**config.mk**
```make
export PLATFORM = ihp-sg13g2
export DESIGN_NAME = reg_dump_uart_tx_flat
export DESIGN_NICKNAME = d
export VERILOG_FILES = /design/src/rtl/reg_dump_uart_tx_if.sv /design/src/rtl/reg_dump_uart_tx.sv /design/src/flat_wrapper.sv
export SDC_FILE = /design/constraint.sdc
export NUM_CORES = 1
export LEC_CHECK = 0
export ABC_CLOCK_PERIOD_IN_PS = 1800
export BUFFER_PORTS_ARGS = -buffer_cell sg13g2_buf_4
export CAP_MARGIN = 10
export CORE_MARGIN = 25
export CORE_UTILIZATION = 35
export CTS_CLUSTER_DIAMETER = 50
export DETAILED_ROUTE_END_ITERATION = 12
export GPL_ROUTABILITY_DRIVEN = 0
export MAX_ROUTING_LAYER = Metal4
export PLACE_DENSITY = 0.55
export SLEW_MARGIN = 0
export SYNTH_ARGS = -nofsm -noshare
export SYNTH_HDL_FRONTEND = slang
export SYNTH_SLANG_ARGS = --single-unit
```
**constraint.sdc**
```tcl
create_clock -name clk -period 1.8 [get_ports clk]
set_input_delay 0.18 -clock clk [delete_from_list [all_inputs] [get_ports clk]]
set_output_delay 0.18 -clock clk [all_outputs]
set_load 0.01 [all_outputs]
```
**src/rtl/reg_dump_uart_tx_if.sv**
```systemverilog
`default_nettype none
// ---------------------------------------------------------------------------
// reg_dump_uart_tx_if : request/observation bus plus UART status for the dump TX
// Revision: 1.0
// ---------------------------------------------------------------------------
interface reg_dump_uart_tx_if;
  logic               dump_req;
  logic [15:0][31:0]  leds_registers;
  logic [31:0]        PC_led;
  logic               tx;
  logic               busy;
  logic               done;

  modport master (
    output dump_req,
    output leds_registers,
    output PC_led,
    input  tx,
    input  busy,
    input  done
  );

  modport slave (
    input  dump_req,
    input  leds_registers,
    input  PC_led,
    output tx,
    output busy,
    output done
  );
endinterface
`default_nettype wire

```
**src/rtl/reg_dump_uart_tx.sv**
```systemverilog
`default_nettype none
// ---------------------------------------------------------------------------
// reg_dump_uart_tx : snapshots PC + 16 registers, sends a 70-byte 8N1 frame
// Revision: 1.0
// ---------------------------------------------------------------------------
module reg_dump_uart_tx #(
  parameter int CLK_HZ       = 50_000_000,
  parameter int BAUD         = 115_200,
  parameter int CLKS_PER_BIT = CLK_HZ / BAUD
) (
  input  logic              clk,
  input  logic              reset,
  reg_dump_uart_tx_if.slave bus
);

  localparam int              CNT_W       = (CLKS_PER_BIT > 1) ? $clog2(CLKS_PER_BIT) : 1;
  localparam logic [CNT_W-1:0] c_baud_last = CNT_W'(CLKS_PER_BIT - 1);
  localparam logic [6:0]      c_last_byte = 7'd69;
  localparam logic [6:0]      c_first_reg = 7'd5;
  localparam logic [7:0]      c_header    = 8'hA5;

  if (CLKS_PER_BIT < 2) begin : g_bad_clks_per_bit
    $error("CLKS_PER_BIT must be at least 2");
  end

  typedef enum logic [1:0] {
    ST_IDLE  = 2'd0,
    ST_START = 2'd1,
    ST_DATA  = 2'd2,
    ST_STOP  = 2'd3
  } state_t;

  state_t            r_state,     w_state_nxt;
  logic [CNT_W-1:0]  r_baud,      w_baud_nxt;
  logic [2:0]        r_bit_idx,   w_bit_idx_nxt;
  logic [6:0]        r_byte_idx,  w_byte_idx_nxt;
  logic [7:0]        r_shift,     w_shift_nxt;
  logic [7:0]        r_csum,      w_csum_nxt;
  logic [31:0]       r_snap_pc,   w_snap_pc_nxt;
  logic [15:0][31:0] r_snap_regs, w_snap_regs_nxt;
  logic              r_tx,        w_tx_nxt;
  logic              r_busy,      w_busy_nxt;
  logic              r_done,      w_done_nxt;

  logic [6:0]        w_next_idx;
  logic [5:0]        w_reg_off;
  logic [1:0]        w_pc_sel;
  logic [7:0]        w_next_byte;
  logic              w_next_is_payload;
  logic              w_bit_end;

  function automatic logic [7:0] word_byte(input logic [31:0] word, input logic [1:0] sel);
    case (sel)
      2'd0:    return word[31:24];
      2'd1:    return word[23:16];
      2'd2:    return word[15:8];
      default: return word[7:0];
    endcase
  endfunction

  // Byte that follows the one currently on the wire, taken from the frozen snapshot
  assign w_next_idx        = r_byte_idx + 7'd1;
  assign w_reg_off         = 6'(w_next_idx - c_first_reg);
  assign w_pc_sel          = 2'(w_next_idx - 7'd1);
  assign w_next_is_payload = (w_next_idx != c_last_byte);
  assign w_bit_end         = (r_baud == c_baud_last);

  always_comb begin
    w_next_byte = word_byte(r_snap_pc, w_pc_sel);
    if (w_next_idx == c_last_byte) begin
      w_next_byte = r_csum;
    end else if (w_next_idx >= c_first_reg) begin
      w_next_byte = word_byte(r_snap_regs[w_reg_off[5:2]], w_reg_off[1:0]);
    end
  end

  always_comb begin
    w_state_nxt     = r_state;
    w_baud_nxt      = r_baud;
    w_bit_idx_nxt   = r_bit_idx;
    w_byte_idx_nxt  = r_byte_idx;
    w_shift_nxt     = r_shift;
    w_csum_nxt      = r_csum;
    w_snap_pc_nxt   = r_snap_pc;
    w_snap_regs_nxt = r_snap_regs;
    w_tx_nxt        = r_tx;
    w_busy_nxt      = r_busy;
    w_done_nxt      = 1'b0;

    case (r_state)
      ST_IDLE: begin
        w_tx_nxt = 1'b1;
        // A request coinciding with the done pulse is dropped, not queued
        if (bus.dump_req && !r_busy && !r_done) begin
          w_snap_pc_nxt   = bus.PC_led;
          w_snap_regs_nxt = bus.leds_registers;
          w_byte_idx_nxt  = 7'd0;
          w_csum_nxt      = 8'h00;
          w_shift_nxt     = c_header;
          w_baud_nxt      = '0;
          w_bit_idx_nxt   = 3'd0;
          w_busy_nxt      = 1'b1;
          w_tx_nxt        = 1'b0;
          w_state_nxt     = ST_START;
        end
      end

      ST_START: begin
        if (w_bit_end) begin
          w_baud_nxt    = '0;
          w_bit_idx_nxt = 3'd0;
          w_tx_nxt      = r_shift[0];
          w_shift_nxt   = {1'b0, r_shift[7:1]};
          w_state_nxt   = ST_DATA;
        end else begin
          w_baud_nxt = r_baud + 1'b1;
        end
      end

      ST_DATA: begin
        if (w_bit_end) begin
          w_baud_nxt = '0;
          if (r_bit_idx == 3'd7) begin
            w_tx_nxt    = 1'b1;
            w_state_nxt = ST_STOP;
          end else begin
            w_bit_idx_nxt = r_bit_idx + 3'd1;
            w_tx_nxt      = r_shift[0];
            w_shift_nxt   = {1'b0, r_shift[7:1]};
          end
        end else begin
          w_baud_nxt = r_baud + 1'b1;
        end
      end

      ST_STOP: begin
        if (w_bit_end) begin
          w_baud_nxt = '0;
          if (r_byte_idx < c_last_byte) begin
            w_byte_idx_nxt = w_next_idx;
            w_shift_nxt    = w_next_byte;
            if (w_next_is_payload) begin
              w_csum_nxt = r_csum ^ w_next_byte;
            end
            w_tx_nxt    = 1'b0;
            w_state_nxt = ST_START;
          end else begin
            w_tx_nxt    = 1'b1;
            w_busy_nxt  = 1'b0;
            w_done_nxt  = 1'b1;
            w_state_nxt = ST_IDLE;
          end
        end else begin
          w_baud_nxt = r_baud + 1'b1;
        end
      end

      default: begin
        w_tx_nxt    = 1'b1;
        w_busy_nxt  = 1'b0;
        w_state_nxt = ST_IDLE;
      end
    endcase
  end

  always_ff @(posedge clk or negedge reset) begin
    if (!reset) begin
      r_state     <= ST_IDLE;
      r_baud      <= '0;
      r_bit_idx   <= 3'd0;
      r_byte_idx  <= 7'd0;
      r_shift     <= 8'h00;
      r_csum      <= 8'h00;
      r_snap_pc   <= 32'h0;
      r_snap_regs <= '0;
      r_tx        <= 1'b1;
      r_busy      <= 1'b0;
      r_done      <= 1'b0;
    end else begin
      r_state     <= w_state_nxt;
      r_baud      <= w_baud_nxt;
      r_bit_idx   <= w_bit_idx_nxt;
      r_byte_idx  <= w_byte_idx_nxt;
      r_shift     <= w_shift_nxt;
      r_csum      <= w_csum_nxt;
      r_snap_pc   <= w_snap_pc_nxt;
      r_snap_regs <= w_snap_regs_nxt;
      r_tx        <= w_tx_nxt;
      r_busy      <= w_busy_nxt;
      r_done      <= w_done_nxt;
    end
  end

  assign bus.tx   = r_tx;
  assign bus.busy = r_busy;
  assign bus.done = r_done;

endmodule
`default_nettype wire

```
**src/flat_wrapper.sv**
```systemverilog
// flat-port wrapper written by rule: the top's interface ports become plain ports
module reg_dump_uart_tx_flat 
#(
  parameter int CLK_HZ       = 50_000_000,
  parameter int BAUD         = 115_200,
  parameter int CLKS_PER_BIT = CLK_HZ / BAUD
)
  (clk, reset, bus_dump_req, bus_leds_registers, bus_PC_led, bus_tx, bus_busy, bus_done);
  reg_dump_uart_tx_if bus_i ();
  input  logic clk;
  input  logic reset;
  input wire logic [$bits(bus_i.dump_req)-1:0] bus_dump_req;
  input wire logic [$bits(bus_i.leds_registers)-1:0] bus_leds_registers;
  input wire logic [$bits(bus_i.PC_led)-1:0] bus_PC_led;
  output wire logic [$bits(bus_i.tx)-1:0] bus_tx;
  output wire logic [$bits(bus_i.busy)-1:0] bus_busy;
  output wire logic [$bits(bus_i.done)-1:0] bus_done;
  assign bus_i.dump_req = bus_dump_req;
  assign bus_i.leds_registers = bus_leds_registers;
  assign bus_i.PC_led = bus_PC_led;
  assign bus_tx = bus_i.tx;
  assign bus_busy = bus_i.busy;
  assign bus_done = bus_i.done;
  reg_dump_uart_tx #(.CLK_HZ(CLK_HZ), .BAUD(BAUD), .CLKS_PER_BIT(CLKS_PER_BIT)) u_core (.clk(clk), .reset(reset), .bus(bus_i));
endmodule
```
-- After elaboration in Yosys (flattened, before gate mapping)
Cells that the tools add are included.
- logic and storage cells: 123
- output and inout port bits: 3
- register bits: 584
- input bits: 547
- magnitude comparators: 3
- $add $sub $neg: 5
- mux-type cells: 50
- bitwise logic cells: 1
- reductions and logical operators: 18
- eq/ne operators: 20
- operator list (operator ; number):
    32-bit binary-select mux with 4-bit select ; 1
    8-bit two-way mux ; 12
    8-bit one-hot mux with 3 select lines ; 2
    32-bit two-way mux ; 1
    8-bit one-hot mux with 4 select lines ; 1
    7-bit two-way mux ; 3
    9-bit two-way mux ; 2
    9-bit one-hot mux with 2 select lines ; 1
    8-bit one-hot mux with 2 select lines ; 1
    5-bit AND reduction ; 3
    2-bit by 1-bit inequality test with 1-bit output (second input constant) ; 7
    7-bit one-hot mux with 2 select lines ; 1
    1-bit two-way mux ; 12
    3-bit two-way mux ; 4
    2-bit two-way mux ; 5
    9-bit by 1-bit adder with 9-bit output (second input constant) ; 1
    9-bit == test (second input constant) ; 1
    3-bit one-hot mux with 3 select lines ; 1
    2-bit == test (second input constant) ; 4
    2-bit one-hot mux with 4 select lines ; 1
    4-bit AND reduction ; 2
    8-bit XOR ; 1
    7-bit by 1-bit adder with 7-bit output (second input constant) ; 1
    7-bit == test (second input constant) ; 1
    other kinds (21) ; 28

-- Depth between registers and ports, before layout
Gate-level depths: netlist of the first run.
- word-level depth: 12
- mapped depth: 12
- mapped depth without buffers: 7

-- Least setup slack after synthesis of the first run
No wires, ideal clock.
- path kind: reg2reg
- start point: register u_core.r_byte_idx[3]
- end point: register u_core.r_shift[4]
- arrival time: 1.405 ns
- setup time: 0.119 ns
- data required time: 1.681 ns
- cell stages (with the launch flop): 10
- period minus slack after synthesis: 1.524 ns
- slack: 0.276 ns
- buffers on the path: 3
- cell sequence: dfrbpq_1 > buf_8 > buf_2 > buf_2 > mux4_1 > mux2_1 > a221oi_1 > and2_1 > a21oi_2 > a21o_1
- longest elaborated chain between the ends: 10
- elaborated cells on any way between the ends: 15
- those cells by class: add/sub: 2; order compare: 2; eq/ne: 2; mux: 8; reduce/logical: 1
- ends and longest elaborated chain (what ; line ; source):
    from (decl) ; reg_dump_uart_tx.sv:36 ; logic [6:0] r_byte_idx, w_byte_idx_nxt;
    from (signal assigned) ; reg_dump_uart_tx.sv:183 ; r_byte_idx <= w_byte_idx_nxt;
    7-bit by 1-bit adder with 7-bit output ; reg_dump_uart_tx.sv:62 ; assign w_next_idx = r_byte_idx + 7'd1;
    6-bit by 3-bit subtractor with 6-bit output ; reg_dump_uart_tx.sv:63 ; assign w_reg_off = 6'(w_next_idx - c_first_reg);
    32-bit binary-select mux with 4-bit select ; reg_dump_uart_tx.sv:73 ; w_next_byte = word_byte(r_snap_regs[w_reg_off[5:2]], w_reg_off[1:0]);
    32-bit two-way mux (implied by the code) ; reg_dump_uart_tx.sv:73 ;
    8-bit one-hot mux with 3 select lines ; reg_dump_uart_tx.sv:53 ; case (sel)
    8-bit two-way mux ; reg_dump_uart_tx.sv:72 ; end else if (w_next_idx >= c_first_reg) begin
    8-bit two-way mux ; reg_dump_uart_tx.sv:70 ; if (w_next_idx == c_last_byte) begin
    8-bit two-way mux ; reg_dump_uart_tx.sv:139 ; if (r_byte_idx < c_last_byte) begin
    8-bit two-way mux ; reg_dump_uart_tx.sv:137 ; if (w_bit_end) begin
    8-bit one-hot mux with 4 select lines ; reg_dump_uart_tx.sv:90 ; case (r_state)
    to (signal assigned) ; reg_dump_uart_tx.sv:184 ; r_shift <= w_shift_nxt;
    to (decl) ; reg_dump_uart_tx.sv:37 ; logic [7:0] r_shift, w_shift_nxt;
Several ways; a longest one is shown, not always the timed one. The select of a mux whose other input is x is not followed.
A chain may end at the register's enable or synchronous reset.

-- Worst setup path in the final report of the first run
- start point: register u_core.r_byte_idx[3]
- end point: register u_core.r_shift[5]
The elaborated chain is that of the path after synthesis.

==> out/summary.txt, run 1 <==
Filler cells -> 6917
Num CTS Buffers -> 117
Initial Util -> 0.354
pin count of the biggest net entering global routing -> 17
type of the worst setup path -> reg2reg
P_sw -> 6.02 mW
nets -> 3980
FF-to-FF path depth -> 10
IO Count -> 550
switching share of power -> 0.159
CP max FO -> 6
Tmin final -> 1740 ps
Final Hold Vio Count -> 0
Post-DP HPWL -> 118 mm
initial antenna violation count -> 3
PortBufs -> 549
share of post-route cells with drive strength above 1 -> 0.258
n_taps -> 0
run status -> finished, violations left
Clock Tree Buf Depth -> 3
DR iter-0 viols -> 1103
combinational power share -> 0.064
hold slack -> 141 ps
die height -> 428 um
sequential-to-total area share from yosys stat -> 0.572
XOR/XNOR Fraction of Synth Area -> 0.00348
hold crit path type -> in2reg
setup_tns -> 0 ps
Leak Pwr -> 4890 nW
Placed Cells -> 2766
Initial DRT Pass Iterations -> 5
Clock power frac -> 0.452
failing checks -> max-fanout violations
Max transition margin -> 0.884
PwrDens -> 494 nW/um^2
synth warn -> 1
Area Overhead vs Synth -> 53.2%
Compound-Gate Fraction of Synth Area -> 0.0537
Least-Margin Pin Slew -> 291 ps
Data arrival, critical path -> 1970 ps
WL final -> 151 mm
Non-Filler Instances -> 3518
DR vias/cell -> 6.23
Post-DRT Antenna Nets -> 0
Peak VDD IR -> 0.00767 V
Sequential Power Share -> 0.484
mux contribution to synthesized area -> 0.296
core area -> 141000 sq um
Metal2 wire length -> 82.2 mm
Avg WL per Cell -> 42.9 um
clk slew on worst S/H paths -> 20 ps
CTS tree -> done
clock sink count -> 584
Cells after Synth -> 1974
main combinational cell family by area after synthesis -> multiplexers
vias in the first global route -> 24640
#FFs+latches synth -> 584
Max Slew Vio Count -> 0
WL Metal4 -> 2.61 mm
Tot GR Track Use -> 0.144
Metal3 WL -> 66.2 mm
Worst Setup End Kind -> flop
Synth area leaders -> dfrbpq_1, mux2_1, mux4_1
Die ar. -> 183000 sq um
f_max -> 576 MHz
row cnt -> 99
Startpoint Class -> flop
Internal Power -> 31.8 mW
Period Utilization, post-route -> 0.965
number of remaining DRC errors -> 0
RSZ-0062 raised after global routing -> true
synthesized cell area -> 50000 sq um
Die Span X -> 428 um
Worst-Skew Late Latency -> 350 ps
Req. time, crit path -> 2040 ps
Setup-failing EPs final -> 0
Synth cell types -> 32
Simple-Gate Fraction of Synth Area -> 0.0408
max-cap violations -> 0
Congestion Overflow GR -> 0
Mapped Nets -> 2521
CTS root buf -> buf_16
routed vias -> 21910
first-pass GRT wire length -> 214 mm
max-fanout violation count -> 1
leading area contributor after synthesis -> dfrbpq_1
hold path depth -> 4
Setup Skew -> 8.91 ps
Avg Cell Area, Syn -> 25.3 sq um
Synth top area share -> 0.572
H-tree depth -> 4
-- registers in the layout, summed over array words and instances, names as in the netlist --
name                count
u_core.r_snap_regs    512
u_core.r_snap_pc       32
u_core.r_baud           9
u_core.r_csum           8
u_core.r_shift          8
u_core.r_byte_idx       7
u_core.r_bit_idx        3
u_core.r_state          2
u_core.bus.busy         1
u_core.bus.done         1
u_core.bus.tx           1
-- synth_stat cells --
| cell type | instances |
|---|---|
| dfrbpq_1 | 584 |
| o21ai_1 | 62 |
| a21oi_2 | 5 |
| inv_1 | 34 |
| mux2_1 | 607 |
| a21o_1 | 42 |
| nor2b_1 | 9 |
| nand2b_1 | 10 |
| nor3_2 | 3 |
| xor2_1 | 4 |
| a21oi_1 | 51 |
| a22oi_1 | 41 |
| and3_2 | 1 |
| and2_1 | 14 |
| and3_1 | 4 |
| and4_1 | 6 |
| nor4_1 | 5 |
| buf_4 | 13 |
| nand3_1 | 27 |
| buf_8 | 5 |
| or4_1 | 4 |
| buf_1 | 100 |
| nand2_1 | 44 |
| nand4_1 | 8 |
| nor2_1 | 48 |
| buf_2 | 53 |
| mux4_1 | 100 |
| nand3b_1 | 18 |
| a221oi_1 | 42 |
| xnor2_1 | 8 |
| or2_1 | 6 |
| nor3_1 | 16 |
-- power groups by stage --
stage | combinational [mW] | sequential (mW) | clock (mW)
final | 2.42 | 18.3 | 17.1
after global routing | 2.58 | 18.4 | 17.7
after CTS | 2.42 | 18.3 | 17.1
after detailed placement | 1.64 | 18.4 | 0
after global placement | 1.63 | 18.4 | 0
after floorplan | 0.494 | 18.4 | 0
-- cell type report --
class	count	area, sq um	share of cell area
inverters	34	185	0.00241
diodes	2	10.9	0.000142
clock inverters	45	334	0.00436
clock buffers	157	6750	0.0881
multi-input cells	1185	19800	0.258
flip-flops and latches	584	28600	0.373
repair buffers	1511	20900	0.273
-- final timing paths --
check | startpoint | end | slack, ps
max | u_core.r_byte_idx[3] | u_core.r_shift[5] | 60
min | bus_dump_req | u_core.r_baud[2] | 140
max reg2reg | u_core.r_byte_idx[3] | u_core.r_shift[5] | 60
min reg2reg | u_core.r_bit_idx[0] | u_core.r_bit_idx[0] | 300
max in group asynchronous | reset | u_core.r_snap_regs[23] | 980
min in group asynchronous | reset | u_core.r_snap_regs[135] | 160
-- cell usage in the layout (no fill, tap or decap), types with 47 or more instances in the layout --
| cell | Yosys | layout |
|---|---|---|
| buf_1 | 100 | 274 |
| buf_2 | 53 | 77 |
| inv_1 | 34 | 50 |
| mux2_1 | 607 | 601 |
| dfrbpq_1 | 584 | 582 |
| dlygate4sd3_1 | 0 | 544 |
| nor2_1 | 48 | 47 |
| mux4_1 | 100 | 100 |
| buf_16 | 0 | 143 |
| buf_4 | 13 | 576 |
| buf_8 | 5 | 54 |
| o21ai_1 | 62 | 62 |
-- critical path: stages (launching register included) --
cell and delay [ps]:
dfrbpq_2 190, buf_8 80, nor3_2 90, xnor2_1 190, buf_8 150, buf_4 140, mux2_2 210, a22oi_1 140
and3_1 180, nand3_1 100, a21o_1 140
-- routing by layer --
layer	track usage	part of all wire	vias up
Metal5	-	0	-
Metal4	0.000681	0.017	0
Metal3	0.166	0.44	347
Metal2	0.261	0.54	10614
Metal1	-	-	10949
-- timing repair --
| item | 4_1_cts | 5_1_grt |
|---|---|---|
| gates resized for setup | 7 | 36 |
| hold buffers | 539 | 5 |
| endpoints found under the setup margin | 16 | 16 |
| endpoints found under the hold margin | 539 | 5 |
| pin swaps | 0 | 15 |
| setup buffers | 0 | 4 |
-- per-stage QoR --
stage | utilization | total power, mW | setup slack (ps) | cell area [sq um]
after global routing | 0.543 | 38.6 | -21.0 | 76600
final | 0.543 | 37.8 | 62.6 | 76600
after floorplan | - | 18.8 | 276 | 50000
after detailed placement | 0.428 | 20.1 | -193 | 60400
after CTS | 0.541 | 37.9 | 13.7 | 76400
after global placement | 0.428 | 20.1 | -23.1 | 60400
-- logic make-up after synthesis --
family                    after synthesis
xor gates and xnor gates               12
and+or+nand+nor                       223
AOI/OAI and AO/OA                     243
muxes                                 707
buffers and inverters                 205
DFF                                   584
No activity file was read; power rests on OpenSTA's default activity.
==> run 2: changes to the inputs <==
--- a/config.mk
+++ b/config.mk
@@ -5,7 +5,7 @@
 export SDC_FILE = /design/constraint.sdc
 export NUM_CORES = 1
 export LEC_CHECK = 0
-export ABC_CLOCK_PERIOD_IN_PS = 1800
+export ABC_CLOCK_PERIOD_IN_PS = 1950
 export BUFFER_PORTS_ARGS = -buffer_cell sg13g2_buf_4
 export CAP_MARGIN = 10
 export CORE_MARGIN = 25
==> constraint.sdc (replaced) <==
create_clock -name clk -period 1.95 [get_ports clk]
set_input_delay 0.195 -clock clk [delete_from_list [all_inputs] [get_ports clk]]
set_output_delay 0.195 -clock clk [all_outputs]
set_load 0.01 [all_outputs]
==> out/summary.txt, run 2 (synthesized netlist as in run 1, its figures left out) <==
n_taps -> 0
hold crit path type -> in2reg
H-tree depth -> 4
Die ar. -> 183000 sq um
Tmin final -> 1870 ps
max-cap violations -> 0
routed vias -> 21784
first-pass GRT wire length -> 210 mm
pin count of the biggest net entering global routing -> 17
Initial Util -> 0.354
Max Slew Vio Count -> 0
CTS root buf -> buf_16
Filler cells -> 6971
Final Hold Vio Count -> 0
Initial DRT Pass Iterations -> 5
initial antenna violation count -> 2
Clock Tree Buf Depth -> 3
Setup-failing EPs final -> 0
Crit path top cell by count -> buf_1
Post-DP HPWL -> 118 mm
f_max -> 536 MHz
Worst-Skew Late Latency -> 360 ps
Worst Setup End Kind -> flop
Crit-path slowest cell -> nor2_1
Reg area -> 28600 sq um
commonest non-fill, non-tap cells in the layout -> mux2_1, dfrbpq_1, buf_4
setup_tns -> 0 ps
number of remaining DRC errors -> 0
Startpoint Class -> flop
Tot GR Track Use -> 0.143
Req. time, crit path -> 2190 ps
Period Utilization, post-route -> 0.957
CTS tree -> done
Multi-input gate area -> 19700 sq um
Power, Total -> 34.3 mW
biggest regs -> u_core.r_snap_regs x512, u_core.r_snap_pc x32, u_core.r_baud x9
vias in the first global route -> 23970
WL final -> 150 mm
Data arrival, critical path -> 2110 ps
clk slew on worst S/H paths -> 20 ps
Post-DRT Antenna Nets -> 0
run status -> finished, violations left
clock sink count -> 584
share of post-route cells with drive strength above 1 -> 0.239
IO Count -> 550
Setup Skew -> 21.1 ps
commonest non-fill, non-tap cell in the layout -> mux2_1
Least-Margin Pin Slew -> 442 ps
Area Overhead vs Synth -> 50.1%
PortBufs -> 549
Finished Core Util -> 0.532
max reg flops -> 512
Num CTS Buffers -> 117
type of the worst setup path -> reg2reg
RSZ-0062 raised after global routing -> false
die height -> 428 um
Max transition margin -> 0.824
design area -> 75100 sq um
Leak Pwr -> 4960 nW
max-fanout violation count -> 1
Avg WL per Cell -> 43.6 um
PwrDens -> 456 nW/um^2
worst-path cell chain -> buf_2 > buf_1 > nor3_2 > a21oi_2 > and2_1 > nor2_1 > buf_1 > a21oi_1 > a21o_1
core area -> 141000 sq um
Peak VDD IR -> 0.00797 V
DR iter-0 viols -> 1266
Reg with most FFs -> u_core.r_snap_regs
failing checks -> max-fanout violations
CP max FO -> 8
Congestion Overflow GR -> 0
DR vias/cell -> 6.32
Die Span X -> 428 um
Placed Area -> 59700 sq um
nets -> 3914
row cnt -> 99
Crit path largest cell delay -> 370 ps
run 2: changes by cell type in the layout (fill, tap and decap cells not counted), sizes merged:
cell / previous run / this run
dlygate4sd3: 544 / 518
inv: 79 / 81
buf: 1124 / 1076
run 2: what timing repair did:
action | CTS | global route
pin swaps | 0 | 4
endpoints found under the setup margin | 4 | 10
hold endpoints to repair | 487 | 31
setup buffers | 0 | 3
hold buffers | 487 | 31
resized for setup | 4 | 8
run 2: routing by layer:
| layer | vias to the layer above | share of wire | routed length [um] | global-route usage |
|---|---|---|---|---|
| Metal2 | 10569 | 0.54 | 81000 | 0.255 |
| Metal1 | 10788 | - | - | - |
| Metal3 | 427 | 0.43 | 65000 | 0.164 |
| Metal5 | - | 0 | 0 | - |
| Metal4 | 0 | 0.028 | 4130 | 0.00490 |
run 2: report_power, final:
group	total (mW)	switching (mW)	internal, mW
registers	16.9	0.224	16.7
logic	2.20	0.706	1.49
clock network	15.1	4.47	10.7
run 2: worst max-delay path: cells and delay by family (launching register included):
family	cells	cell delay, ps
and+or+nand+nor	3	730
buffers and inverters	3	440
AOI/OAI and AO/OA	3	360
DFF	1	230
run 2: worst paths after layout:
check	startpoint	endpoint	slack [ps]	cells past startpoint
setup / recovery	u_core.r_byte_idx[3]	u_core.r_csum[1]	80	9
hold / removal	bus_leds_registers[168]	u_core.r_snap_regs[168]	50	2
setup reg to reg	u_core.r_byte_idx[3]	u_core.r_csum[1]	80	9
hold reg to reg	u_core.r_snap_regs[243]	u_core.r_snap_regs[243]	300	2
max in group asynchronous	reset	u_core.r_snap_regs[340]	1070	4
min in group asynchronous	reset	u_core.r_snap_regs[111]	100	1
run 2: stage by stage:
step / setup slack, ps / instances / hold slack (ps)
2_1_floorplan: 426 / 1974 / 269
3_3_place_gp: -3.80 / 2727 / 286
3_5_place_dp: -37.1 / 2727 / 296
4_1_cts: 10.8 / 3410 / 0.175
5_1_grt: 3.57 / 3446 / 0.144
6_report: 83.2 / 3446 / 46.2
run 2: cell type report:
class | count | share of cell area
multi-input combinational | 1185 | 0.263
timing repair buffer | 1445 | 0.263
antenna | 2 | 0.000145
inverter | 34 | 0.00246
clock inverter | 47 | 0.00459
sequential | 584 | 0.381
clock buffer | 149 | 0.0859
==> run 3: changes to the inputs <==
--- a/config.mk
+++ b/config.mk
@@ -7,13 +7,11 @@
 export LEC_CHECK = 0
 export ABC_CLOCK_PERIOD_IN_PS = 1950
 export BUFFER_PORTS_ARGS = -buffer_cell sg13g2_buf_4
-export CAP_MARGIN = 10
 export CORE_MARGIN = 25
 export CORE_UTILIZATION = 35
 export CTS_CLUSTER_DIAMETER = 50
 export DETAILED_ROUTE_END_ITERATION = 12
 export GPL_ROUTABILITY_DRIVEN = 0
-export MAX_ROUTING_LAYER = Metal4
 export PLACE_DENSITY = 0.55
 export SLEW_MARGIN = 0
 export SYNTH_ARGS = -nofsm -noshare
==> out/summary.txt, run 3 (synthesized netlist as in run 1, its figures left out) <==
run status -> finished, violations left
failing checks -> max-fanout violations
PwrDens -> 456 nW/um^2
delay-heaviest family, CP -> buffers and inverters
Die ar. -> 183000 sq um
Non-Filler Instances -> 3443
hold slack -> 46.0 ps
Post-DP HPWL -> 118 mm
RR Startpoint -> u_core.r_byte_idx[3]
Congestion Overflow GR -> 0
Area Overhead vs Synth -> 50.0%
Sequential Power Share -> 0.494
commonest non-fill, non-tap cell in the layout -> mux2_1
Leak Pwr -> 4960 nW
worst-path cell chain -> buf_2 > buf_8 > buf_8 > buf_8 > mux4_1 > mux2_1 > a221oi_1 > and2_1 > a21oi_2 > a21o_1
Initial DRT Pass Iterations -> 5
biggest regs -> u_core.r_snap_regs x512, u_core.r_snap_pc x32, u_core.r_baud x9
row cnt -> 99
Finished Core Util -> 0.532
Avg WL per Cell -> 43.7 um
CP startpoint -> u_core.r_byte_idx[3]
CTS root buf -> buf_16
DR vias/cell -> 6.33
Clock power frac -> 0.442
core area -> 141000 sq um
Crit-path slowest cell -> mux4_1
CP max FO -> 8
Worst-Skew Late Latency -> 360 ps
DR iter-0 viols -> 1394
n_taps -> 0
clock sink count -> 584
Crit path top cell by count -> buf_8
Max transition margin -> 0.837
RSZ-0062 raised after global routing -> false
Die Span X -> 428 um
Max Slew Vio Count -> 0
PortBufs -> 549
Crit path largest cell delay -> 290 ps
P_sw -> 5.40 mW
crit path buf inv count -> 4
f_max -> 541 MHz
Num CTS Buffers -> 117
nets -> 3912
H-tree depth -> 4
hold path start -> bus_leds_registers[168]
WL final -> 150 mm
hold crit path type -> in2reg
switching share of power -> 0.158
Clock Tree Buf Depth -> 3
Setup-failing EPs final -> 0
Reg with most FFs -> u_core.r_snap_regs
pin count of the biggest net entering global routing -> 17
Peak VDD IR -> 0.00761 V
Req. time, crit path -> 2190 ps
type of the worst setup path -> reg2reg
Period Utilization, post-route -> 0.948
combinational power share -> 0.064
max reg flops -> 512
CTS tree -> done
Setup Skew -> 19.4 ps
die height -> 428 um
Worst Setup End Kind -> flop
Internal Power -> 28.9 mW
IO Count -> 550
Filler cells -> 6979
Tot GR Track Use -> 0.104
vias in the first global route -> 23906
commonest non-fill, non-tap cells in the layout -> mux2_1, dfrbpq_1, buf_4
Data arrival, critical path -> 2090 ps
share of post-route cells with drive strength above 1 -> 0.239
clk slew on worst S/H paths -> 20 ps
Power, Total -> 34.3 mW
Startpoint Class -> flop
Initial Util -> 0.354
first-pass GRT wire length -> 209 mm
Final Hold Vio Count -> 0
Tmin final -> 1850 ps
Post-DRT Antenna Nets -> 0
number of remaining DRC errors -> 0
Least-Margin Pin Slew -> 409 ps
routed vias -> 21799
max-cap violations -> 0
max-fanout violation count -> 1
Placed Cells -> 2727
initial antenna violation count -> 2
-- run 3: changes by cell type in the layout (fill, tap and decap cells not counted) --
cell,previous run,this run
antennanp,2,1
buf_1,293,292
dlygate4sd3_1,518,517
buf_2,50,52
buf_4,559,557
-- run 3: power groups by stage --
stage / clock network (mW) / logic [mW] / registers [mW]
6_report: 15.1 / 2.20 / 16.9
5_1_grt: 15.7 / 2.34 / 17.0
4_1_cts: 15.2 / 2.17 / 16.9
3_5_place_dp: 0 / 1.51 / 17.0
3_3_place_gp: 0 / 1.50 / 17.0
2_1_floorplan: 0 / 0.456 / 16.9
-- run 3: metrics by stage --
stage	setup WS (ps)	TNS [ps]	instance area (sq um)
after floorplan	426	0	50000
after global placement	-3.80	-4.93	59700
after detailed placement	-37.1	-123	59700
after CTS	10.8	0	74500
after global routing	1.12	0	75000
final	101	0	75000
-- run 3: area by class of cell --
type                            count  area (sq um)  share of cell area
Sequential cell                   584         28600               0.381
Clock buffer                      149          6450              0.0860
Multi-Input combinational cell   1185         19700               0.263
Timing Repair Buffer             1443         19700               0.263
Clock inverter                     47           345             0.00459
Antenna cell                        1          5.44           0.0000725
Inverter                           34           185             0.00247
-- run 3: layer usage --
layer / routed length, um / track usage / share of wire / up-vias
Metal1: - / - / - / 10776
Metal2: 81400 / 0.257 / 0.54 / 10579
Metal3: 65000 / 0.163 / 0.43 / 434
Metal4: 3870 / 0.00352 / 0.026 / 10
Metal5: 52 / 0 / 0.00035 / -
-- run 3: worst paths after layout --
kind                                           end  slack [ps]  depth (start not counted)
min in group asynchronous  u_core.r_snap_regs[111]         100                          1
max in group asynchronous  u_core.r_snap_regs[340]        1080                          4
hold / removal             u_core.r_snap_regs[168]          50                          2
setup reg to reg                 u_core.r_shift[1]         100                         10
setup / recovery                 u_core.r_shift[1]         100                         10
hold reg to reg            u_core.r_snap_regs[243]         310                          2
-- run 3: worst reg2reg max path, stage delays in order (launching register included) --
cell      delay (ps)
dfrbpq_2         250
buf_2            140
buf_8            100
buf_8            100
buf_8            120
mux4_1           290
mux2_1           170
a221oi_1         230
and2_1           150
a21oi_2           70
a21o_1           120
-- run 3: timing repair --
action	CTS	global route
setup buffers	0	2
pin swaps	0	3
cloned	0	0
gates resized for setup	4	6
hold buffers	487	30
setup endpoints to repair	4	10
hold endpoints to repair	487	30
